## src/rtl/multicycle_pkg.sv

```systemverilog
// Shared types and constants for the multicycle RISC-V controller.
// Optional feature macro: MULTICYCLE_CONTROL_JAL_EN (adds the JAL state and decode).
package multicycle_pkg;

    typedef enum logic [3:0] {
        StFetch    = 4'd0,
        StDecode   = 4'd1,
        StMemAdr   = 4'd2,
        StMemRead  = 4'd3,
        StMemWb    = 4'd4,
        StMemWrite = 4'd5,
        StExecR    = 4'd6,
        StExecI    = 4'd7,
        StAluWb    = 4'd8,
`ifdef MULTICYCLE_CONTROL_JAL_EN
        StBeq      = 4'd9,
        StJal      = 4'd10
`else
        StBeq      = 4'd9
`endif
    } state_e;

    localparam logic [6:0] OpLw    = 7'b0000011;
    localparam logic [6:0] OpSw    = 7'b0100011;
    localparam logic [6:0] OpRtype = 7'b0110011;
    localparam logic [6:0] OpItype = 7'b0010011;
    localparam logic [6:0] OpBeq   = 7'b1100011;
    localparam logic [6:0] OpJal   = 7'b1101111;

    typedef enum logic [1:0] {
        AluOpAdd   = 2'b00,
        AluOpSub   = 2'b01,
        AluOpFunct = 2'b10
    } alu_op_e;

    typedef enum logic [1:0] {
        ResAluOut    = 2'b00,
        ResData      = 2'b01,
        ResAluResult = 2'b10
    } result_src_e;

    typedef enum logic [1:0] {
        SrcAPc    = 2'b00,
        SrcAOldPc = 2'b01,
        SrcARd1   = 2'b10
    } alu_src_a_e;

    typedef enum logic [1:0] {
        SrcBRd2  = 2'b00,
        SrcBImm  = 2'b01,
        SrcBFour = 2'b10
    } alu_src_b_e;

    typedef enum logic [1:0] {
        ImmI = 2'b00,
        ImmS = 2'b01,
        ImmB = 2'b10,
        ImmJ = 2'b11
    } imm_src_e;

    // Opcodes the controller can sequence; anything else is flagged illegal in DECODE.
    function automatic logic is_supported_op(logic [6:0] op);
        case (op)
            OpLw, OpSw, OpRtype, OpItype, OpBeq: return 1'b1;
`ifdef MULTICYCLE_CONTROL_JAL_EN
            OpJal: return 1'b1;
`endif
            default: return 1'b0;
        endcase
    endfunction

endpackage

```

## src/rtl/multicycle_control_if.sv

```systemverilog
// Controller <-> datapath bundle. master = controller, slave = datapath.
interface multicycle_control_if;
    logic [6:0] op;
    logic       zero;
    logic       mem_ready;
    logic       pc_write;
    logic       adr_src;
    logic       mem_write;
    logic       ir_write;
    logic [1:0] result_src;
    logic [1:0] alu_src_a;
    logic [1:0] alu_src_b;
    logic [1:0] alu_op;
    logic [1:0] imm_src;
    logic       reg_write;
    logic       illegal;
    logic       instr_done;

    modport master (
        input  op, zero, mem_ready,
        output pc_write, adr_src, mem_write, ir_write, result_src, alu_src_a,
               alu_src_b, alu_op, imm_src, reg_write, illegal, instr_done
    );

    modport slave (
        output op, zero, mem_ready,
        input  pc_write, adr_src, mem_write, ir_write, result_src, alu_src_a,
               alu_src_b, alu_op, imm_src, reg_write, illegal, instr_done
    );
endinterface

```

## src/rtl/imm_src_decoder.sv

```systemverilog
// Immediate format select from the opcode, independent of controller state.
// Honors MULTICYCLE_CONTROL_JAL_EN: without it, the JAL opcode falls back to I-format.
module imm_src_decoder
    import multicycle_pkg::*;
(
    input  logic [6:0] i_op,
    output logic [1:0] o_imm_src
);

    // Pure opcode decode; unknown opcodes default to I-format.
    always_comb begin
        o_imm_src = ImmI;
        case (i_op)
            OpSw:    o_imm_src = ImmS;
            OpBeq:   o_imm_src = ImmB;
`ifdef MULTICYCLE_CONTROL_JAL_EN
            OpJal:   o_imm_src = ImmJ;
`endif
            default: o_imm_src = ImmI;
        endcase
    end

endmodule

```

## src/rtl/multicycle_control.sv

```systemverilog
// Multicycle RISC-V main controller: Moore FSM plus strobe gating on zero/mem_ready.
// Optional feature macro: MULTICYCLE_CONTROL_JAL_EN (JAL state and decode).
module multicycle_control
    import multicycle_pkg::*;
(
    input  logic                  clk,
    input  logic                  reset,
    multicycle_control_if.master  mc_bus
);

    state_e     r_state;
    logic       w_pc_update;
    logic       w_branch;
    logic [1:0] w_imm_src;

    imm_src_decoder u_imm_src_decoder (
        .i_op      (mc_bus.op),
        .o_imm_src (w_imm_src)
    );

    assign mc_bus.imm_src  = w_imm_src;
    assign mc_bus.pc_write = w_pc_update | (w_branch & mc_bus.zero);

    // State register with next-state decode; reset and unused encodings return to FETCH.
    always_ff @(posedge clk) begin
        if (reset) begin
            r_state <= StFetch;
        end else begin
            case (r_state)
                StFetch:    if (mc_bus.mem_ready) r_state <= StDecode;
                StDecode: begin
                    case (mc_bus.op)
                        OpLw, OpSw: r_state <= StMemAdr;
                        OpRtype:    r_state <= StExecR;
                        OpItype:    r_state <= StExecI;
                        OpBeq:      r_state <= StBeq;
`ifdef MULTICYCLE_CONTROL_JAL_EN
                        OpJal:      r_state <= StJal;
`endif
                        default:    r_state <= StFetch;
                    endcase
                end
                StMemAdr:   r_state <= (mc_bus.op == OpLw) ? StMemRead : StMemWrite;
                StMemRead:  if (mc_bus.mem_ready) r_state <= StMemWb;
                StMemWb:    r_state <= StFetch;
                StMemWrite: if (mc_bus.mem_ready) r_state <= StFetch;
                StExecR:    r_state <= StAluWb;
                StExecI:    r_state <= StAluWb;
                StAluWb:    r_state <= StFetch;
                StBeq:      r_state <= StFetch;
`ifdef MULTICYCLE_CONTROL_JAL_EN
                StJal:      r_state <= StAluWb;
`endif
                default:    r_state <= StFetch;
            endcase
        end
    end

    // Per-state output decode; reset forces FETCH mux selects with every strobe low.
    always_comb begin
        w_pc_update        = 1'b0;
        w_branch           = 1'b0;
        mc_bus.adr_src     = 1'b0;
        mc_bus.mem_write   = 1'b0;
        mc_bus.ir_write    = 1'b0;
        mc_bus.result_src  = ResAluOut;
        mc_bus.alu_src_a   = SrcAPc;
        mc_bus.alu_src_b   = SrcBRd2;
        mc_bus.alu_op      = AluOpAdd;
        mc_bus.reg_write   = 1'b0;
        mc_bus.illegal     = 1'b0;
        mc_bus.instr_done  = 1'b0;
        if (reset) begin
            mc_bus.result_src = ResAluResult;
            mc_bus.alu_src_b  = SrcBFour;
        end else begin
            case (r_state)
                StFetch: begin
                    mc_bus.result_src = ResAluResult;
                    mc_bus.alu_src_b  = SrcBFour;
                    mc_bus.ir_write   = mc_bus.mem_ready;
                    w_pc_update       = mc_bus.mem_ready;
                end
                StDecode: begin
                    mc_bus.alu_src_a  = SrcAOldPc;
                    mc_bus.alu_src_b  = SrcBImm;
                    mc_bus.illegal    = !is_supported_op(mc_bus.op);
                    mc_bus.instr_done = !is_supported_op(mc_bus.op);
                end
                StMemAdr: begin
                    mc_bus.alu_src_a = SrcARd1;
                    mc_bus.alu_src_b = SrcBImm;
                end
                StMemRead: begin
                    mc_bus.adr_src = 1'b1;
                end
                StMemWb: begin
                    mc_bus.result_src = ResData;
                    mc_bus.reg_write  = 1'b1;
                    mc_bus.instr_done = 1'b1;
                end
                StMemWrite: begin
                    // Strobe held for the whole wait; completion marks the instruction done.
                    mc_bus.adr_src    = 1'b1;
                    mc_bus.mem_write  = 1'b1;
                    mc_bus.instr_done = mc_bus.mem_ready;
                end
                StExecR: begin
                    mc_bus.alu_src_a = SrcARd1;
                    mc_bus.alu_op    = AluOpFunct;
                end
                StExecI: begin
                    mc_bus.alu_src_a = SrcARd1;
                    mc_bus.alu_src_b = SrcBImm;
                    mc_bus.alu_op    = AluOpFunct;
                end
                StAluWb: begin
                    mc_bus.reg_write  = 1'b1;
                    mc_bus.instr_done = 1'b1;
                end
                StBeq: begin
                    mc_bus.alu_src_a  = SrcARd1;
                    mc_bus.alu_op     = AluOpSub;
                    w_branch          = 1'b1;
                    mc_bus.instr_done = 1'b1;
                end
`ifdef MULTICYCLE_CONTROL_JAL_EN
                StJal: begin
                    mc_bus.alu_src_a = SrcAOldPc;
                    mc_bus.alu_src_b = SrcBFour;
                    w_pc_update      = 1'b1;
                end
`endif
                default: begin
                end
            endcase
        end
    end

endmodule

```

## src/flat_wrapper.sv

```systemverilog
// flat-port wrapper written by rule: the top's interface ports become plain ports
module multicycle_control_flat import multicycle_pkg::*;
  (clk, reset, mc_bus_op, mc_bus_zero, mc_bus_mem_ready, mc_bus_pc_write, mc_bus_adr_src, mc_bus_mem_write, mc_bus_ir_write, mc_bus_result_src, mc_bus_alu_src_a, mc_bus_alu_src_b, mc_bus_alu_op, mc_bus_imm_src, mc_bus_reg_write, mc_bus_illegal, mc_bus_instr_done);
  multicycle_control_if mc_bus_i ();
  input  logic clk;
  input  logic reset;
  input wire logic [$bits(mc_bus_i.op)-1:0] mc_bus_op;
  input wire logic [$bits(mc_bus_i.zero)-1:0] mc_bus_zero;
  input wire logic [$bits(mc_bus_i.mem_ready)-1:0] mc_bus_mem_ready;
  output wire logic [$bits(mc_bus_i.pc_write)-1:0] mc_bus_pc_write;
  output wire logic [$bits(mc_bus_i.adr_src)-1:0] mc_bus_adr_src;
  output wire logic [$bits(mc_bus_i.mem_write)-1:0] mc_bus_mem_write;
  output wire logic [$bits(mc_bus_i.ir_write)-1:0] mc_bus_ir_write;
  output wire logic [$bits(mc_bus_i.result_src)-1:0] mc_bus_result_src;
  output wire logic [$bits(mc_bus_i.alu_src_a)-1:0] mc_bus_alu_src_a;
  output wire logic [$bits(mc_bus_i.alu_src_b)-1:0] mc_bus_alu_src_b;
  output wire logic [$bits(mc_bus_i.alu_op)-1:0] mc_bus_alu_op;
  output wire logic [$bits(mc_bus_i.imm_src)-1:0] mc_bus_imm_src;
  output wire logic [$bits(mc_bus_i.reg_write)-1:0] mc_bus_reg_write;
  output wire logic [$bits(mc_bus_i.illegal)-1:0] mc_bus_illegal;
  output wire logic [$bits(mc_bus_i.instr_done)-1:0] mc_bus_instr_done;
  assign mc_bus_i.op = mc_bus_op;
  assign mc_bus_i.zero = mc_bus_zero;
  assign mc_bus_i.mem_ready = mc_bus_mem_ready;
  assign mc_bus_pc_write = mc_bus_i.pc_write;
  assign mc_bus_adr_src = mc_bus_i.adr_src;
  assign mc_bus_mem_write = mc_bus_i.mem_write;
  assign mc_bus_ir_write = mc_bus_i.ir_write;
  assign mc_bus_result_src = mc_bus_i.result_src;
  assign mc_bus_alu_src_a = mc_bus_i.alu_src_a;
  assign mc_bus_alu_src_b = mc_bus_i.alu_src_b;
  assign mc_bus_alu_op = mc_bus_i.alu_op;
  assign mc_bus_imm_src = mc_bus_i.imm_src;
  assign mc_bus_reg_write = mc_bus_i.reg_write;
  assign mc_bus_illegal = mc_bus_i.illegal;
  assign mc_bus_instr_done = mc_bus_i.instr_done;
  multicycle_control u_core (.clk(clk), .reset(reset), .mc_bus(mc_bus_i));
endmodule
```

## config.mk

```make
export PLATFORM = asap7
export DESIGN_NAME = multicycle_control_flat
export DESIGN_NICKNAME = d
export VERILOG_FILES = /design/src/rtl/multicycle_pkg.sv /design/src/rtl/multicycle_control_if.sv /design/src/rtl/imm_src_decoder.sv /design/src/rtl/multicycle_control.sv /design/src/flat_wrapper.sv
export SDC_FILE = /design/constraint.sdc
export NUM_CORES = 1
export LEC_CHECK = 0
export BUFFER_PORTS_ARGS = -buffer_cell BUFx2_ASAP7_75t_R
export CORE_MARGIN = 2
export CORE_UTILIZATION = 43
export CORNER = BC
export DETAILED_ROUTE_END_ITERATION = 10
export PLACE_DENSITY_LB_ADDON = 0.12
export SLEW_MARGIN = 10
export SYNTH_ARGS = -nofsm -noshare
export SYNTH_HDL_FRONTEND = slang
export SYNTH_HIERARCHICAL = 1
export SYNTH_MINIMUM_KEEP_SIZE = 0
export SYNTH_SLANG_ARGS = --single-unit
```

## constraint.sdc

```tcl
# times in ps, capacitances in fF
create_clock -name clk -period 160 [get_ports clk]
set_input_delay 24 -clock clk [delete_from_list [all_inputs] [get_ports clk]]
set_output_delay 24 -clock clk [all_outputs]
set_load 5 [all_outputs]
```

==> flow_summary.html, run 1 <==
<table>
<tr><th>Metric</th><th>Value</th></tr>
<tr><th colspan="2">Status</th></tr>
<tr><td>Status</td><td>finished, violations left</td></tr>
<tr><td>Failing checks</td><td>negative setup slack</td></tr>
<tr><th colspan="2">Placed design</th></tr>
<tr><td>Half-perimeter wire length of the detailed placement result</td><td>198 um</td></tr>
<tr><td>Count of input and output buffers</td><td>27</td></tr>
<tr><td>Last weighted congestion value of the routability-driven placer</td><td>0.520</td></tr>
<tr><td>Instance area after placement</td><td>12.4 sq um</td></tr>
<tr><th colspan="2">Timing</th></tr>
<tr><td>Count of endpoints failing setup in the final report</td><td>19</td></tr>
<tr><td>Final count of hold timing violations</td><td>0</td></tr>
<tr><td>Final slew viol count</td><td>0</td></tr>
<tr><td>Final-layout setup total negative slack</td><td>-353 ps</td></tr>
<tr><td>Worst slew margin relative to its limit</td><td>0.885</td></tr>
<tr><td>Tcrit/Tclk final</td><td>1.18</td></tr>
<tr><td>Shortest clock period the worst path allows after layout</td><td>189 ps</td></tr>
<tr><td>Setup repair after global routing missed its margin</td><td>true</td></tr>
<tr><td>Worst-Margin Slew</td><td>36.9 ps</td></tr>
<tr><td>Final worst slack</td><td>-28.6 ps</td></tr>
<tr><td>Peak clock frequency supported by timing</td><td>5300 MHz</td></tr>
<tr><td>Worst Clk Skew</td><td>1.09 ps</td></tr>
<tr><th colspan="2">Min path</th></tr>
<tr><td>Startpoint of the worst hold path</td><td>reset</td></tr>
<tr><td>Type of the worst min-delay path</td><td>in2reg</td></tr>
<tr><td>Worst Hold Path Cells</td><td>3</td></tr>
<tr><td>Endpoint of the worst hold-timing path</td><td>u_core/r_state[1]</td></tr>
<tr><th colspan="2">Synthesis</th></tr>
<tr><td>Sequential area share after synthesis</td><td>0.138</td></tr>
<tr><td>Library cells used by synthesis</td><td>25</td></tr>
<tr><td>YS warnings</td><td>34</td></tr>
<tr><td>Total nets after synthesis</td><td>91</td></tr>
<tr><td>Async S/R FF share, synth</td><td>0</td></tr>
<tr><td>Average size of a mapped cell</td><td>0.106 sq um</td></tr>
<tr><td>Count of mapped cells out of synthesis</td><td>80</td></tr>
<tr><td>Netlist area before placement</td><td>8.47 sq um</td></tr>
<tr><td>Number of flip-flops and latches in the synthesized netlist</td><td>4</td></tr>
<tr><td>Dominant register cell in the synthesized netlist</td><td>DFFHQNx1</td></tr>
<tr><th colspan="2">Die</th></tr>
<tr><td>Die Wd</td><td>8.44 um</td></tr>
<tr><td>Die area</td><td>71.2 sq um</td></tr>
<tr><td>Starting Density</td><td>0.478</td></tr>
<tr><td>Die Y</td><td>8.44 um</td></tr>
<tr><td>Area inside the core boundary</td><td>17.7 sq um</td></tr>
<tr><td>Row count</td><td>15</td></tr>
<tr><td>Top-level I/O count</td><td>28</td></tr>
<tr><th colspan="2">Pwr</th></tr>
<tr><td>Cell Pwr Density</td><td>28,900 mW/mm^2</td></tr>
<tr><td>Maximum resistive drop on vdd</td><td>8.52 mV</td></tr>
<tr><td>Leakage power summed over all cells</td><td>11.4 nW</td></tr>
<tr><th colspan="2">Route</th></tr>
<tr><td>Drt drc</td><td>0</td></tr>
<tr><td>Number of design-rule violations left by the first detailed-router iteration</td><td>11</td></tr>
<tr><td>Routed vias</td><td>937</td></tr>
<tr><td>Final wirelength</td><td>259 um</td></tr>
<tr><td>Number of vias per cell after detailed routing</td><td>5.75</td></tr>
<tr><td>Routed len/inst</td><td>1.59 um</td></tr>
<tr><td>Number of optimization iterations in the first detailed-route pass</td><td>2</td></tr>
<tr><td>Number of antenna-violating nets in the routed design</td><td>0</td></tr>
<tr><th colspan="2">Clock tree</th></tr>
<tr><td>Post-CTS Hold Fix Bufs</td><td>0</td></tr>
<tr><td>Level count of the clock H-tree</td><td>1</td></tr>
<tr><td>Clock Tree Root</td><td>BUFx2</td></tr>
<tr><td>Clock edge transition at the registers on the reported setup and hold paths</td><td>7 ps</td></tr>
<tr><td>Clock Sink Count</td><td>4</td></tr>
<tr><td>Latest clock arrival within the worst-skew pair</td><td>26 ps</td></tr>
<tr><td>CTS tree</td><td>built</td></tr>
<tr><td>TritonCTS Buffers</td><td>3</td></tr>
<tr><td>Largest buffer count on any clock path</td><td>2</td></tr>
<tr><th colspan="2">Worst setup path</th></tr>
<tr><td>Maximum net fanout on the critical path</td><td>5</td></tr>
<tr><td>R2R depth</td><td>7</td></tr>
<tr><td>Terminus of the critical flop-to-flop path</td><td>u_core/r_state[0]</td></tr>
<tr><td>Setup CP Type</td><td>reg2out</td></tr>
<tr><td>Worst flop-to-flop path startpoint</td><td>u_core/r_state[2]</td></tr>
<tr><td>Kind of end point of the critical path</td><td>output pin</td></tr>
<tr><td>Worst Path Arrival</td><td>165 ps</td></tr>
<tr><td>Critical path launch point type</td><td>flop</td></tr>
<tr><td>R2r setup slk</td><td>-12 ps</td></tr>
<tr><td>Req. time, crit path</td><td>136 ps</td></tr>
<tr><th colspan="2">Cells and area</th></tr>
<tr><td>Most flops, register</td><td>u_core/r_state</td></tr>
<tr><td>Layout net count</td><td>146</td></tr>
<tr><td>Proportion of layout cells with a drive suffix above 1</td><td>0.617</td></tr>
<tr><td>Number of antenna repair diodes</td><td>0</td></tr>
<tr><td>Fin util</td><td>0.819</td></tr>
<tr><td>Post-route cell area</td><td>14.5 sq um</td></tr>
<tr><td>Biggest regs</td><td>u_core/r_state: 4 flops</td></tr>
<tr><td>Area growth from synthesis to final layout</td><td>71.3%</td></tr>
<tr><td>Number of filler instances in the final layout</td><td>94</td></tr>
<tr><td>Number of flip-flops in the largest register</td><td>4</td></tr>
<tr><th colspan="2">Global routing</th></tr>
<tr><td>Via count of the first global-routing pass</td><td>900</td></tr>
<tr><td>GR Overflow Total</td><td>0</td></tr>
<tr><td>Global-route total usage across every layer</td><td>0.0439</td></tr>
<tr><td>Pin count of the biggest net entering global routing</td><td>10</td></tr>
<tr><td>Global-route wire length before repair</td><td>395 um</td></tr>
<tr><th colspan="2">Job</th></tr>
<tr><td>Maximum capacitance violations</td><td>0</td></tr>
</table>
==> cells by family (layout without fill, tap and decap cells) <==
kind of cell,after synthesis,in the layout,share of synthesized area
AND/OR/NAND/NOR,39,39,0.430
AO/OA/AOI/OAI,18,18,0.256
buffers and inverters,17,70,0.138
flip-flops,4,4,0.138
XOR/XNOR,2,2,0.0379
==> cell usage in the layout (no fill, tap or decap), drive strengths merged <==
cell type and instances:
AOI21 4, INV 11, OR4 4, XOR2 2, AND4 5, AND3 8
DFFHQN 4, AOI211 2, NAND2 3, OA31 1, NOR2 4, OA21 2
OA211 1, BUF 59, OR3 7, NOR3 1, OR2 3, AO21 7
AND2 4, AOI221 1
==> how the worst max path moves through the flow <==
stage,endpoint,startpoint,slack (ps)
2_1_floorplan,mc_bus_instr_done,u_core/r_state[0],-16
3_3_place_gp,mc_bus_pc_write,u_core/r_state[0],-7
3_5_place_dp,mc_bus_pc_write,u_core/r_state[0],-6
4_1_cts,mc_bus_pc_write,u_core/r_state[3],-26
5_1_grt,mc_bus_result_src[1],u_core/r_state[3],-34
6_report,mc_bus_alu_src_b[1],u_core/r_state[3],-29
==> cell usage after synthesis (2+ instances only) <==
cell / count / share of area
AND2x2: 4 / 0.041
AND3x1: 8 / 0.083
AND4x1: 3 / 0.036
AND4x2: 2 / 0.028
AO21x1: 7 / 0.072
AOI211x1: 2 / 0.041
AOI21x1: 4 / 0.055
BUFx2: 3 / 0.026
BUFx6f: 2 / 0.034
DFFHQNx1: 4 / 0.14
INVx1: 9 / 0.046
NAND2x1: 3 / 0.031
NOR2x1: 4 / 0.041
OA21x2: 2 / 0.024
OR2x2: 3 / 0.031
OR3x1: 7 / 0.072
OR4x1: 4 / 0.048
XOR2x2: 2 / 0.038
==> power by group <==
| part | switching [mW] | leakage (nW) | total (mW) | internal, mW |
|---|---|---|---|---|
| clock network | 0.0155 | 0.130 | 0.0401 | 0.0247 |
| registers | 0.0106 | 0.688 | 0.0617 | 0.0510 |
| logic | 0.144 | 10.6 | 0.318 | 0.174 |
| total | 0.170 | 11.4 | 0.420 | 0.249 |
==> cell type report <==
class | instances | area, sq um | share of cell area
Timing Repair Buffer | 56 | 5.34 | 0.368
Multi-Input combinational cell | 59 | 6.30 | 0.434
Clock buffer | 3 | 0.219 | 0.0151
Tap cell | 30 | 0.875 | 0.0603
Sequential cell | 4 | 1.18 | 0.0814
Inverter | 11 | 0.598 | 0.0412
==> through the flow <==
step / setup WS [ps] / hold WS (ps) / total power [mW] / cells
floorplan: -15.7 / 37.9 / 0.240 / 80
detailed placement: -6.09 / 52.7 / 0.320 / 148
global placement: -6.84 / 52.2 / 0.319 / 148
finish: -28.6 / 26.3 / 0.420 / 163
global route: -33.9 / 26.6 / 0.432 / 163
CTS: -25.9 / 25.9 / 0.402 / 159
==> per-layer routing <==
metal | track usage | wire length [um] | vias up
M7 | 0 | 0 | -
M6 | 0 | 0 | 0
M5 | 0.0275 | 23 | 0
M4 | 0.0254 | 29 | 19
M3 | 0.0829 | 112 | 48
M2 | 0.0804 | 92 | 483
M1 | - | - | 387
==> timing repair <==
item / 4_1_cts / 5_1_grt
setup buffers: 8 / 5
gates resized for setup: 26 / 4
pin swaps: 14 / 8
setup endpoints to repair: 15 / 18
==> critical path, cell delays in order (launching register included) <==
cell	delay, ps
DFFHQNx1	45
BUFx3	21
AND3x1	23
BUFx3	16
AO21x1	15
BUFx3	18
Note: power is estimated with default switching activity, not from simulation.
==> inputs of run 2 (changes only) <==
--- a/config.mk
+++ b/config.mk
@@ -5,15 +5,13 @@
 export SDC_FILE = /design/constraint.sdc
 export NUM_CORES = 1
 export LEC_CHECK = 0
-export BUFFER_PORTS_ARGS = -buffer_cell BUFx2_ASAP7_75t_R
-export CORE_MARGIN = 2
-export CORE_UTILIZATION = 43
+export CORE_AREA = 2 2 6.1 6.3
 export CORNER = BC
 export DETAILED_ROUTE_END_ITERATION = 10
+export DIE_AREA = 0 0 8.1 8.3
+export DONT_BUFFER_PORTS = 1
 export PLACE_DENSITY_LB_ADDON = 0.12
 export SLEW_MARGIN = 10
 export SYNTH_ARGS = -nofsm -noshare
 export SYNTH_HDL_FRONTEND = slang
-export SYNTH_HIERARCHICAL = 1
-export SYNTH_MINIMUM_KEEP_SIZE = 0
 export SYNTH_SLANG_ARGS = --single-unit
==> run 2 against run 1 <==
- the run still ends with negative setup slack unresolved
- combinational power shrank 65%
- cell count shrank 23%
- register-to-register slack gained 7 ps
- critical path type unchanged
- clock skew shrank 0.26 ps
- largest cell class unchanged
- clock power is essentially flat
- hold slack lost 17 ps
==> flow_summary.html, run 2 <==
<table>
<tr><th>Metric</th><th>Value</th></tr>
<tr><th colspan="2">Status</th></tr>
<tr><td>Status</td><td>finished, violations left</td></tr>
<tr><td>Failing checks</td><td>negative setup slack</td></tr>
<tr><th colspan="2">Die</th></tr>
<tr><td>Starting Density</td><td>0.528 (+0.0497)</td></tr>
<tr><td>Area inside the core boundary</td><td>16.2 sq um (-8.6%)</td></tr>
<tr><td>Die Wd</td><td>8.10 um (-4.0%)</td></tr>
<tr><td>Row count</td><td>15 (unchanged)</td></tr>
<tr><td>Top-level I/O count</td><td>28 (unchanged)</td></tr>
<tr><td>Die area</td><td>67.2 sq um (-5.6%)</td></tr>
<tr><td>Die Y</td><td>8.30 um (-1.6%)</td></tr>
<tr><th colspan="2">Cells and area</th></tr>
<tr><td>Most flops, register</td><td>u_core.r_state</td></tr>
<tr><td>Number of filler instances in the final layout</td><td>94 (unchanged)</td></tr>
<tr><td>Area growth from synthesis to final layout</td><td>39.9%</td></tr>
<tr><td>Biggest regs</td><td>u_core.r_state: 4 flops</td></tr>
<tr><td>Layout net count</td><td>108 (-26%)</td></tr>
<tr><td>Post-route cell area</td><td>12.0 sq um (-18%)</td></tr>
<tr><td>Number of flip-flops in the largest register</td><td>4 (unchanged)</td></tr>
<tr><td>Leading cell type in the layout, fill and taps excluded</td><td>BUFx3</td></tr>
<tr><td>Most used cells in the layout excluding fill and tap cells</td><td>BUFx3 (11), BUFx6f (7), INVx1 (6)</td></tr>
<tr><td>Proportion of layout cells with a drive suffix above 1</td><td>0.642 (+0.0256)</td></tr>
<tr><td>Number of antenna repair diodes</td><td>0 (unchanged)</td></tr>
<tr><th colspan="2">Synthesis</th></tr>
<tr><td>Sequential area share after synthesis</td><td>0.137 (-0.00117)</td></tr>
<tr><td>Share of the synthesized area in the top cell type</td><td>0.137 (-0.00117)</td></tr>
<tr><td>Library cells used by synthesis</td><td>29 (+16%)</td></tr>
<tr><td>Average size of a mapped cell</td><td>0.110 sq um (+3.4%)</td></tr>
<tr><td>Most common cell in the synthesized netlist</td><td>AND3x1</td></tr>
<tr><td>Netlist area before placement</td><td>8.54 sq um (+0.86%)</td></tr>
<tr><td>Dominant register cell in the synthesized netlist</td><td>DFFHQNx1</td></tr>
<tr><td>YS warnings</td><td>1 (-97%)</td></tr>
<tr><td>Dominant cells by area after synthesis</td><td>DFFHQNx1 (14%), AND3x1 (11%), AND2x2 (7.2%)</td></tr>
<tr><td>Count of mapped cells out of synthesis</td><td>78 (-2.5%)</td></tr>
<tr><td>Most frequent cells after synthesis</td><td>AND3x1 (11), INVx1 (8), AND2x2 (7)</td></tr>
<tr><td>Library cell with the largest summed area after synthesis</td><td>DFFHQNx1</td></tr>
<tr><td>Number of flip-flops and latches in the synthesized netlist</td><td>4 (unchanged)</td></tr>
<tr><td>Async S/R FF share, synth</td><td>0 (unchanged)</td></tr>
<tr><td>Total nets after synthesis</td><td>89 (-2.2%)</td></tr>
<tr><th colspan="2">Min path</th></tr>
<tr><td>Worst Hold Path Cells</td><td>2 (-1)</td></tr>
<tr><td>Endpoint of the worst hold-timing path</td><td>u_core.r_state[3]</td></tr>
<tr><td>Startpoint of the worst hold path</td><td>reset</td></tr>
<tr><td>Type of the worst min-delay path</td><td>in2reg</td></tr>
<tr><th colspan="2">Route</th></tr>
<tr><td>Routed vias</td><td>816 (-13%)</td></tr>
<tr><td>Routed len/inst</td><td>1.94 um (+22%)</td></tr>
<tr><td>Final wirelength</td><td>243 um (-6.2%)</td></tr>
<tr><td>Number of design-rule violations left by the first detailed-router iteration</td><td>20 (+9)</td></tr>
<tr><td>Number of vias per cell after detailed routing</td><td>6.53 (+14%)</td></tr>
<tr><td>Number of antenna-violating nets in the routed design</td><td>0 (unchanged)</td></tr>
<tr><td>Wire length on M4</td><td>32 um (+10%)</td></tr>
<tr><td>Wire length on M3</td><td>117 um (+4.5%)</td></tr>
<tr><td>Wire length the detailed router placed on M2</td><td>72 um (-22%)</td></tr>
<tr><td>Drt drc</td><td>0 (unchanged)</td></tr>
<tr><td>Number of optimization iterations in the first detailed-route pass</td><td>3 (+1)</td></tr>
<tr><th colspan="2">Placed design</th></tr>
<tr><td>Last weighted congestion value of the routability-driven placer</td><td>0.504 (-3.0%)</td></tr>
<tr><td>Half-perimeter wire length of the detailed placement result</td><td>177 um (-11%)</td></tr>
<tr><td>Count of input and output buffers</td><td>0 (-100%)</td></tr>
<tr><td>Instance area after placement</td><td>9.90 sq um (-20%)</td></tr>
<tr><th colspan="2">Global routing</th></tr>
<tr><td>Via count of the first global-routing pass</td><td>762 (-15%)</td></tr>
<tr><td>Pin count of the biggest net entering global routing</td><td>10 (unchanged)</td></tr>
<tr><td>GR Overflow Total</td><td>0 (unchanged)</td></tr>
<tr><td>Global-route wire length before repair</td><td>369 um (-6.6%)</td></tr>
<tr><td>Global-route total usage across every layer</td><td>0.0423 (-0.00161)</td></tr>
<tr><th colspan="2">Clock tree</th></tr>
<tr><td>Latest clock arrival within the worst-skew pair</td><td>25 ps (about the same)</td></tr>
<tr><td>Clock edge transition at the registers on the reported setup and hold paths</td><td>7 ps (about the same)</td></tr>
<tr><td>Level count of the clock H-tree</td><td>1 (unchanged)</td></tr>
<tr><td>Clock Tree Root</td><td>BUFx2</td></tr>
<tr><td>Clock Sink Count</td><td>4 (unchanged)</td></tr>
<tr><td>CTS tree</td><td>built</td></tr>
<tr><td>Largest buffer count on any clock path</td><td>2 (unchanged)</td></tr>
<tr><td>TritonCTS Buffers</td><td>3 (unchanged)</td></tr>
<tr><th colspan="2">Worst setup path</th></tr>
<tr><td>Req. time, crit path</td><td>136 ps (about the same)</td></tr>
<tr><td>Terminus of the critical flop-to-flop path</td><td>u_core.r_state[2]</td></tr>
<tr><td>Kind of end point of the critical path</td><td>output pin</td></tr>
<tr><td>Worst Path Arrival</td><td>154 ps (-11 ps)</td></tr>
<tr><td>Setup CP Type</td><td>reg2out</td></tr>
<tr><td>R2r setup slk</td><td>-5 ps (+7 ps)</td></tr>
<tr><td>Worst flop-to-flop path startpoint</td><td>u_core.r_state[3]</td></tr>
<tr><td>Critical path launch point type</td><td>flop</td></tr>
<tr><td>Maximum net fanout on the critical path</td><td>5 (unchanged)</td></tr>
<tr><td>R2R depth</td><td>5 (-2)</td></tr>
<tr><th colspan="2">Pwr</th></tr>
<tr><td>Internal Power</td><td>126 uW (-50%)</td></tr>
<tr><td>Cell Pwr Density</td><td>16,500 mW/mm^2 (-43%)</td></tr>
<tr><td>Leakage power summed over all cells</td><td>9.48 nW (-17%)</td></tr>
<tr><td>Sequential power share</td><td>0.231 (+0.084)</td></tr>
<tr><td>Clock share of power</td><td>0.202 (+0.106)</td></tr>
<tr><td>Sw frac</td><td>0.364 (-0.0421)</td></tr>
<tr><td>Combinational group share of total power</td><td>0.566 (-0.191)</td></tr>
<tr><td>Switching pwr</td><td>71.8 uW (-58%)</td></tr>
<tr><td>Maximum resistive drop on vdd</td><td>4.60 mV (-46%)</td></tr>
<tr><th colspan="2">Timing</th></tr>
<tr><td>Peak clock frequency supported by timing</td><td>5630 MHz (+6.1%)</td></tr>
<tr><td>Count of endpoints failing setup in the final report</td><td>17 (-2)</td></tr>
<tr><td>Worst Clk Skew</td><td>0.826 ps (-0.265 ps)</td></tr>
<tr><td>Final worst slack</td><td>-17.7 ps (+10.9 ps)</td></tr>
<tr><td>Shortest clock period the worst path allows after layout</td><td>178 ps (-10.9 ps)</td></tr>
<tr><td>Final count of hold timing violations</td><td>0 (unchanged)</td></tr>
<tr><td>Worst-Margin Slew</td><td>37.2 ps (+0.224 ps)</td></tr>
<tr><td>Tcrit/Tclk final</td><td>1.11 (-0.0681)</td></tr>
<tr><td>Worst Hold Margin</td><td>9.06 ps (-17.3 ps)</td></tr>
<tr><td>Setup repair after global routing missed its margin</td><td>true</td></tr>
<tr><td>Worst slew margin relative to its limit</td><td>0.884 (about the same)</td></tr>
<tr><td>Final slew viol count</td><td>0 (unchanged)</td></tr>
<tr><th colspan="2">Job</th></tr>
<tr><td>Maximum capacitance violations</td><td>0 (unchanged)</td></tr>
</table>
==> run 2: timing repair <==
action                     in CTS  in global routing
setup buffers                   7                  1
resized for setup              19                  5
hold buffers                    1                  0
setup endpoints to repair      15                 17
pin swaps                       9                  5
hold endpoints to repair        1                  0
==> run 2: per-layer routing <==
metal,up-vias,GRT usage,part of all wire
M1,310,-,-
M3,79,0.0877,0.48
M6,0,0,0
M2,410,0.0756,0.30
M4,17,0.0216,0.13
M7,-,0,0
M5,0,0.0212,0.082
==> run 2: critical path, stage by stage, from the launching register on <==
cell	delay [ps]
DFFHQNx2	53
BUFx6f	20
OR2x2	16
AO21x1	14
AO21x2	23
==> run 2: worst max-delay path by stage <==
stage | from | end
finish | u_core.r_state[0] | mc_bus_instr_done
floorplan | u_core.r_state[3] | mc_bus_instr_done
detailed placement | u_core.r_state[3] | mc_bus_pc_write
global route | u_core.r_state[3] | mc_bus_pc_write
global placement | u_core.r_state[3] | mc_bus_pc_write
CTS | u_core.r_state[2] | mc_bus_instr_done
==> run 2: area by class of cell <==
type,count,area [sq um],area share
Clock buffer,3,0.219,0.0183
Tap cell,30,0.875,0.0732
Multi-Input combinational cell,58,6.95,0.582
Inverter,10,0.539,0.0451
Timing Repair Buffer,20,2.17,0.182
Sequential cell,4,1.20,0.100
==> run 2: stage by stage <==
step | power, mW | utilization | cells | setup slack [ps] | setup TNS, ps
3_3_place_gp | 0.135 | 0.612 | 113 | 1.63 | 0
3_5_place_dp | 0.135 | 0.612 | 113 | 1.62 | 0
2_1_floorplan | 0.127 | - | 78 | -8.23 | -8.23
6_report | 0.197 | 0.739 | 125 | -17.7 | -159
5_1_grt | 0.203 | 0.739 | 125 | -23.1 | -225
4_1_cts | 0.194 | 0.715 | 124 | -16.3 | -141
==> run 2: kinds of logic after synthesis <==
kind of cell	synth area share
compound gates	0.241
xor+xnor	0.0580
buf+inv	0.150
flops	0.137
simple gates	0.415
==> run 2: power groups by stage <==
| stage | Combinational [mW] | Sequential, mW | Clock [mW] |
|---|---|---|---|
| after floorplan | 0.0833 | 0.0433 | 0 |
| after global placement | 0.0893 | 0.0454 | 0 |
| after detailed placement | 0.0894 | 0.0455 | 0 |
| after CTS | 0.108 | 0.0457 | 0.0401 |
| after global routing | 0.115 | 0.0459 | 0.0426 |
| final | 0.112 | 0.0457 | 0.0400 |
==> inputs of run 3 (changes only) <==
--- a/config.mk
+++ b/config.mk
@@ -5,10 +5,13 @@
 export SDC_FILE = /design/constraint.sdc
 export NUM_CORES = 1
 export LEC_CHECK = 0
-export CORE_AREA = 2 2 6.1 6.3
+export CELL_PAD_IN_SITES_DETAIL_PLACEMENT = 1
+export CELL_PAD_IN_SITES_GLOBAL_PLACEMENT = 1
+export CORE_ASPECT_RATIO = 1.25
+export CORE_MARGIN = 2
+export CORE_UTILIZATION = 39
 export CORNER = BC
 export DETAILED_ROUTE_END_ITERATION = 10
-export DIE_AREA = 0 0 8.1 8.3
 export DONT_BUFFER_PORTS = 1
 export PLACE_DENSITY_LB_ADDON = 0.12
 export SLEW_MARGIN = 10
==> run 3 against run 2 <==
- maximum frequency decreased by 0.20%
- critical path depth unchanged
- critical path type unchanged
- register-to-register slack got worse by 4 ps
- the run still ends with negative setup slack unresolved
- sequential power decreased by 2%
- design area decreased by 0.85%
- setup slack got worse by 0.35 ps
- clock power increased by 2%
==> flow_summary.html, run 3 (same netlist as run 2, synthesis figures left out) <==
<table>
<tr><th>Metric</th><th>Value</th></tr>
<tr><th colspan="2">Status</th></tr>
<tr><td>Status</td><td>finished, violations left</td></tr>
<tr><td>Failing checks</td><td>negative setup slack</td></tr>
<tr><th colspan="2">Clock tree</th></tr>
<tr><td>Clock Tree Root</td><td>BUFx2</td></tr>
<tr><td>TritonCTS Buffers</td><td>3 (unchanged)</td></tr>
<tr><td>Clock Sink Count</td><td>4 (unchanged)</td></tr>
<tr><td>Level count of the clock H-tree</td><td>1 (unchanged)</td></tr>
<tr><td>Latest clock arrival within the worst-skew pair</td><td>26 ps (about the same)</td></tr>
<tr><td>CTS tree</td><td>built</td></tr>
<tr><td>Largest buffer count on any clock path</td><td>2 (unchanged)</td></tr>
<tr><td>Clock edge transition at the registers on the reported setup and hold paths</td><td>8 ps (about the same)</td></tr>
<tr><th colspan="2">Placed design</th></tr>
<tr><td>Half-perimeter wire length of the detailed placement result</td><td>196 um (+10%)</td></tr>
<tr><td>Last weighted congestion value of the routability-driven placer</td><td>0.535 (+6.1%)</td></tr>
<tr><td>Count of input and output buffers</td><td>0 (unchanged)</td></tr>
<tr><td>Instance area after placement</td><td>9.99 sq um (+0.88%)</td></tr>
<tr><td>Post-placement setup slack</td><td>-3.11 ps (-4.73 ps)</td></tr>
<tr><th colspan="2">Route</th></tr>
<tr><td>Wire length on M3</td><td>123 um (+5.1%)</td></tr>
<tr><td>Top Metal Used</td><td>M5</td></tr>
<tr><td>Drt drc</td><td>0 (unchanged)</td></tr>
<tr><td>Routed len/inst</td><td>1.88 um (-3.1%)</td></tr>
<tr><td>Wire length the detailed router placed on M2</td><td>79 um (+9.7%)</td></tr>
<tr><td>Wire length on M4</td><td>24 um (-25%)</td></tr>
<tr><td>Number of design-rule violations left by the first detailed-router iteration</td><td>4 (-80%)</td></tr>
<tr><td>Number of vias per cell after detailed routing</td><td>6.12 (-6.2%)</td></tr>
<tr><td>Final wirelength</td><td>245 um (+0.82%)</td></tr>
<tr><td>Routed vias</td><td>796 (-2.5%)</td></tr>
<tr><td>Number of antenna-violating nets in the routed design</td><td>0 (unchanged)</td></tr>
<tr><td>Number of optimization iterations in the first detailed-route pass</td><td>2 (-1)</td></tr>
<tr><th colspan="2">Die</th></tr>
<tr><td>Starting Density</td><td>0.428 (-0.0996)</td></tr>
<tr><td>Top-level I/O count</td><td>28 (unchanged)</td></tr>
<tr><td>Row count</td><td>18 (+3)</td></tr>
<tr><td>Die Y</td><td>9.23 um (+11%)</td></tr>
<tr><td>Die area</td><td>75.6 sq um (+12%)</td></tr>
<tr><td>Area inside the core boundary</td><td>19.9 sq um (+23%)</td></tr>
<tr><td>Die Wd</td><td>8.19 um (+1.1%)</td></tr>
<tr><th colspan="2">Timing</th></tr>
<tr><td>Final slew viol count</td><td>0 (unchanged)</td></tr>
<tr><td>Worst-Margin Slew</td><td>36.2 ps (-0.966 ps)</td></tr>
<tr><td>Final-layout setup total negative slack</td><td>-173 ps (-14.6 ps)</td></tr>
<tr><td>Count of endpoints failing setup in the final report</td><td>17 (unchanged)</td></tr>
<tr><td>Setup repair after global routing missed its margin</td><td>true</td></tr>
<tr><td>Final count of hold timing violations</td><td>0 (unchanged)</td></tr>
<tr><td>Worst slew margin relative to its limit</td><td>0.887 (+0.00302)</td></tr>
<tr><td>Worst Clk Skew</td><td>1.09 ps (+0.264 ps)</td></tr>
<tr><td>Shortest clock period the worst path allows after layout</td><td>178 ps (+0.349 ps)</td></tr>
<tr><td>Final worst slack</td><td>-18.1 ps (-0.349 ps)</td></tr>
<tr><td>Tcrit/Tclk final</td><td>1.11 (+0.00218)</td></tr>
<tr><td>Worst Hold Margin</td><td>7.69 ps (-1.37 ps)</td></tr>
<tr><td>Peak clock frequency supported by timing</td><td>5620 MHz (-0.20%)</td></tr>
<tr><th colspan="2">Global routing</th></tr>
<tr><td>Via count of the first global-routing pass</td><td>769 (+0.92%)</td></tr>
<tr><td>Pin count of the biggest net entering global routing</td><td>11 (+1)</td></tr>
<tr><td>Global-route wire length before repair</td><td>381 um (+3.3%)</td></tr>
<tr><td>GR Overflow Total</td><td>0 (unchanged)</td></tr>
<tr><td>Global-route total usage across every layer</td><td>0.0394 (-0.00290)</td></tr>
<tr><th colspan="2">Cells and area</th></tr>
<tr><td>Leading cell type in the layout, fill and taps excluded</td><td>BUFx3</td></tr>
<tr><td>Biggest regs</td><td>u_core.r_state: 4 flops</td></tr>
<tr><td>Proportion of layout cells with a drive suffix above 1</td><td>0.638 (-0.00381)</td></tr>
<tr><td>Layout net count</td><td>107 (-0.93%)</td></tr>
<tr><td>Post-route cell area</td><td>11.9 sq um (-0.85%)</td></tr>
<tr><td>Area growth from synthesis to final layout</td><td>38.7%</td></tr>
<tr><td>Most flops, register</td><td>u_core.r_state</td></tr>
<tr><td>Most used cells in the layout excluding fill and tap cells</td><td>BUFx3 (12), INVx1 (6), BUFx6f (6)</td></tr>
<tr><td>Number of flip-flops in the largest register</td><td>4 (unchanged)</td></tr>
<tr><td>Number of antenna repair diodes</td><td>0 (unchanged)</td></tr>
<tr><th colspan="2">Worst setup path</th></tr>
<tr><td>Req. time, crit path</td><td>136 ps (about the same)</td></tr>
<tr><td>Maximum net fanout on the critical path</td><td>5 (unchanged)</td></tr>
<tr><td>Setup CP Type</td><td>reg2out</td></tr>
<tr><td>Kind of end point of the critical path</td><td>output pin</td></tr>
<tr><td>Worst Path Arrival</td><td>154 ps (about the same)</td></tr>
<tr><td>Critical path launch point type</td><td>flop</td></tr>
<tr><th colspan="2">Job</th></tr>
<tr><td>Maximum capacitance violations</td><td>0 (unchanged)</td></tr>
<tr><th colspan="2">Pwr</th></tr>
<tr><td>Leakage power summed over all cells</td><td>9.14 nW (-3.6%)</td></tr>
<tr><td>Design Power</td><td>194 uW (-1.7%)</td></tr>
<tr><td>Cell Pwr Density</td><td>16,400 mW/mm^2 (-0.85%)</td></tr>
<tr><td>Maximum resistive drop on vdd</td><td>3.97 mV (-14%)</td></tr>
<tr><th colspan="2">Min path</th></tr>
<tr><td>Type of the worst min-delay path</td><td>in2reg</td></tr>
</table>
run 3: cell count changes in the layout (fill, tap and decap cells not counted):
cell    previous run  this run
AND3x2             1         2
AND3x4             5         4
BUFx3             11        12
BUFx4f             1         0
BUFx6f             7         6
run 3: report_power, final:
| part | total [mW] | switching (mW) | internal, mW | leakage, nW |
|---|---|---|---|---|
| registers | 0.0450 | 0.00324 | 0.0418 | 0.737 |
| clock network | 0.0410 | 0.0163 | 0.0247 | 0.130 |
| logic | 0.108 | 0.0521 | 0.0560 | 8.27 |
| total | 0.194 | 0.0716 | 0.123 | 9.14 |
run 3: final timing paths:
path | to | slack, ps | from | cells after the start
max | mc_bus_instr_done | -18 | u_core.r_state[0] | 4
min | u_core.r_state[3] | 8 | reset | 2
max reg2reg | u_core.r_state[2] | -9 | u_core.r_state[0] | 6
min reg2reg | u_core.r_state[1] | 63 | u_core.r_state[1] | 2
run 3: timing repair:
item	in CTS	in global routing
gates resized for setup	16	2
hold endpoints to repair	1	0
pin swaps	11	3
hold buffers	1	0
endpoints found under the setup margin	15	17
setup buffers	7	1
run 3: stage by stage:
stage / instances / utilization
after global placement: 118 / 0.501
after global routing: 130 / 0.594
after floorplan: 78 / -
final: 130 / 0.594
after CTS: 129 / 0.582
after detailed placement: 118 / 0.501
run 3: layout make-up:
cell class                      count  area [sq um]
Clock buffer                        3         0.219
Timing Repair Buffer               19          2.00
Fill cell                         164          8.09
Inverter                           10         0.539
Multi-Input combinational cell     58          6.85
Tap cell                           36          1.05
Sequential cell                     4          1.20
run 3: worst max-delay path, stage by stage (launching register included):
cell and delay (ps):
DFFHQNx2 51, BUFx3 21, OR2x2 17, AO21x1 14, AO21x2 23
run 3: per-layer routing:
metal  up-vias  global-route usage
M1         308                   -
M2         417              0.0616
M3          49              0.0896
M4          22              0.0173
M5           0              0.0218
M6           0                   0
M7           -                   0
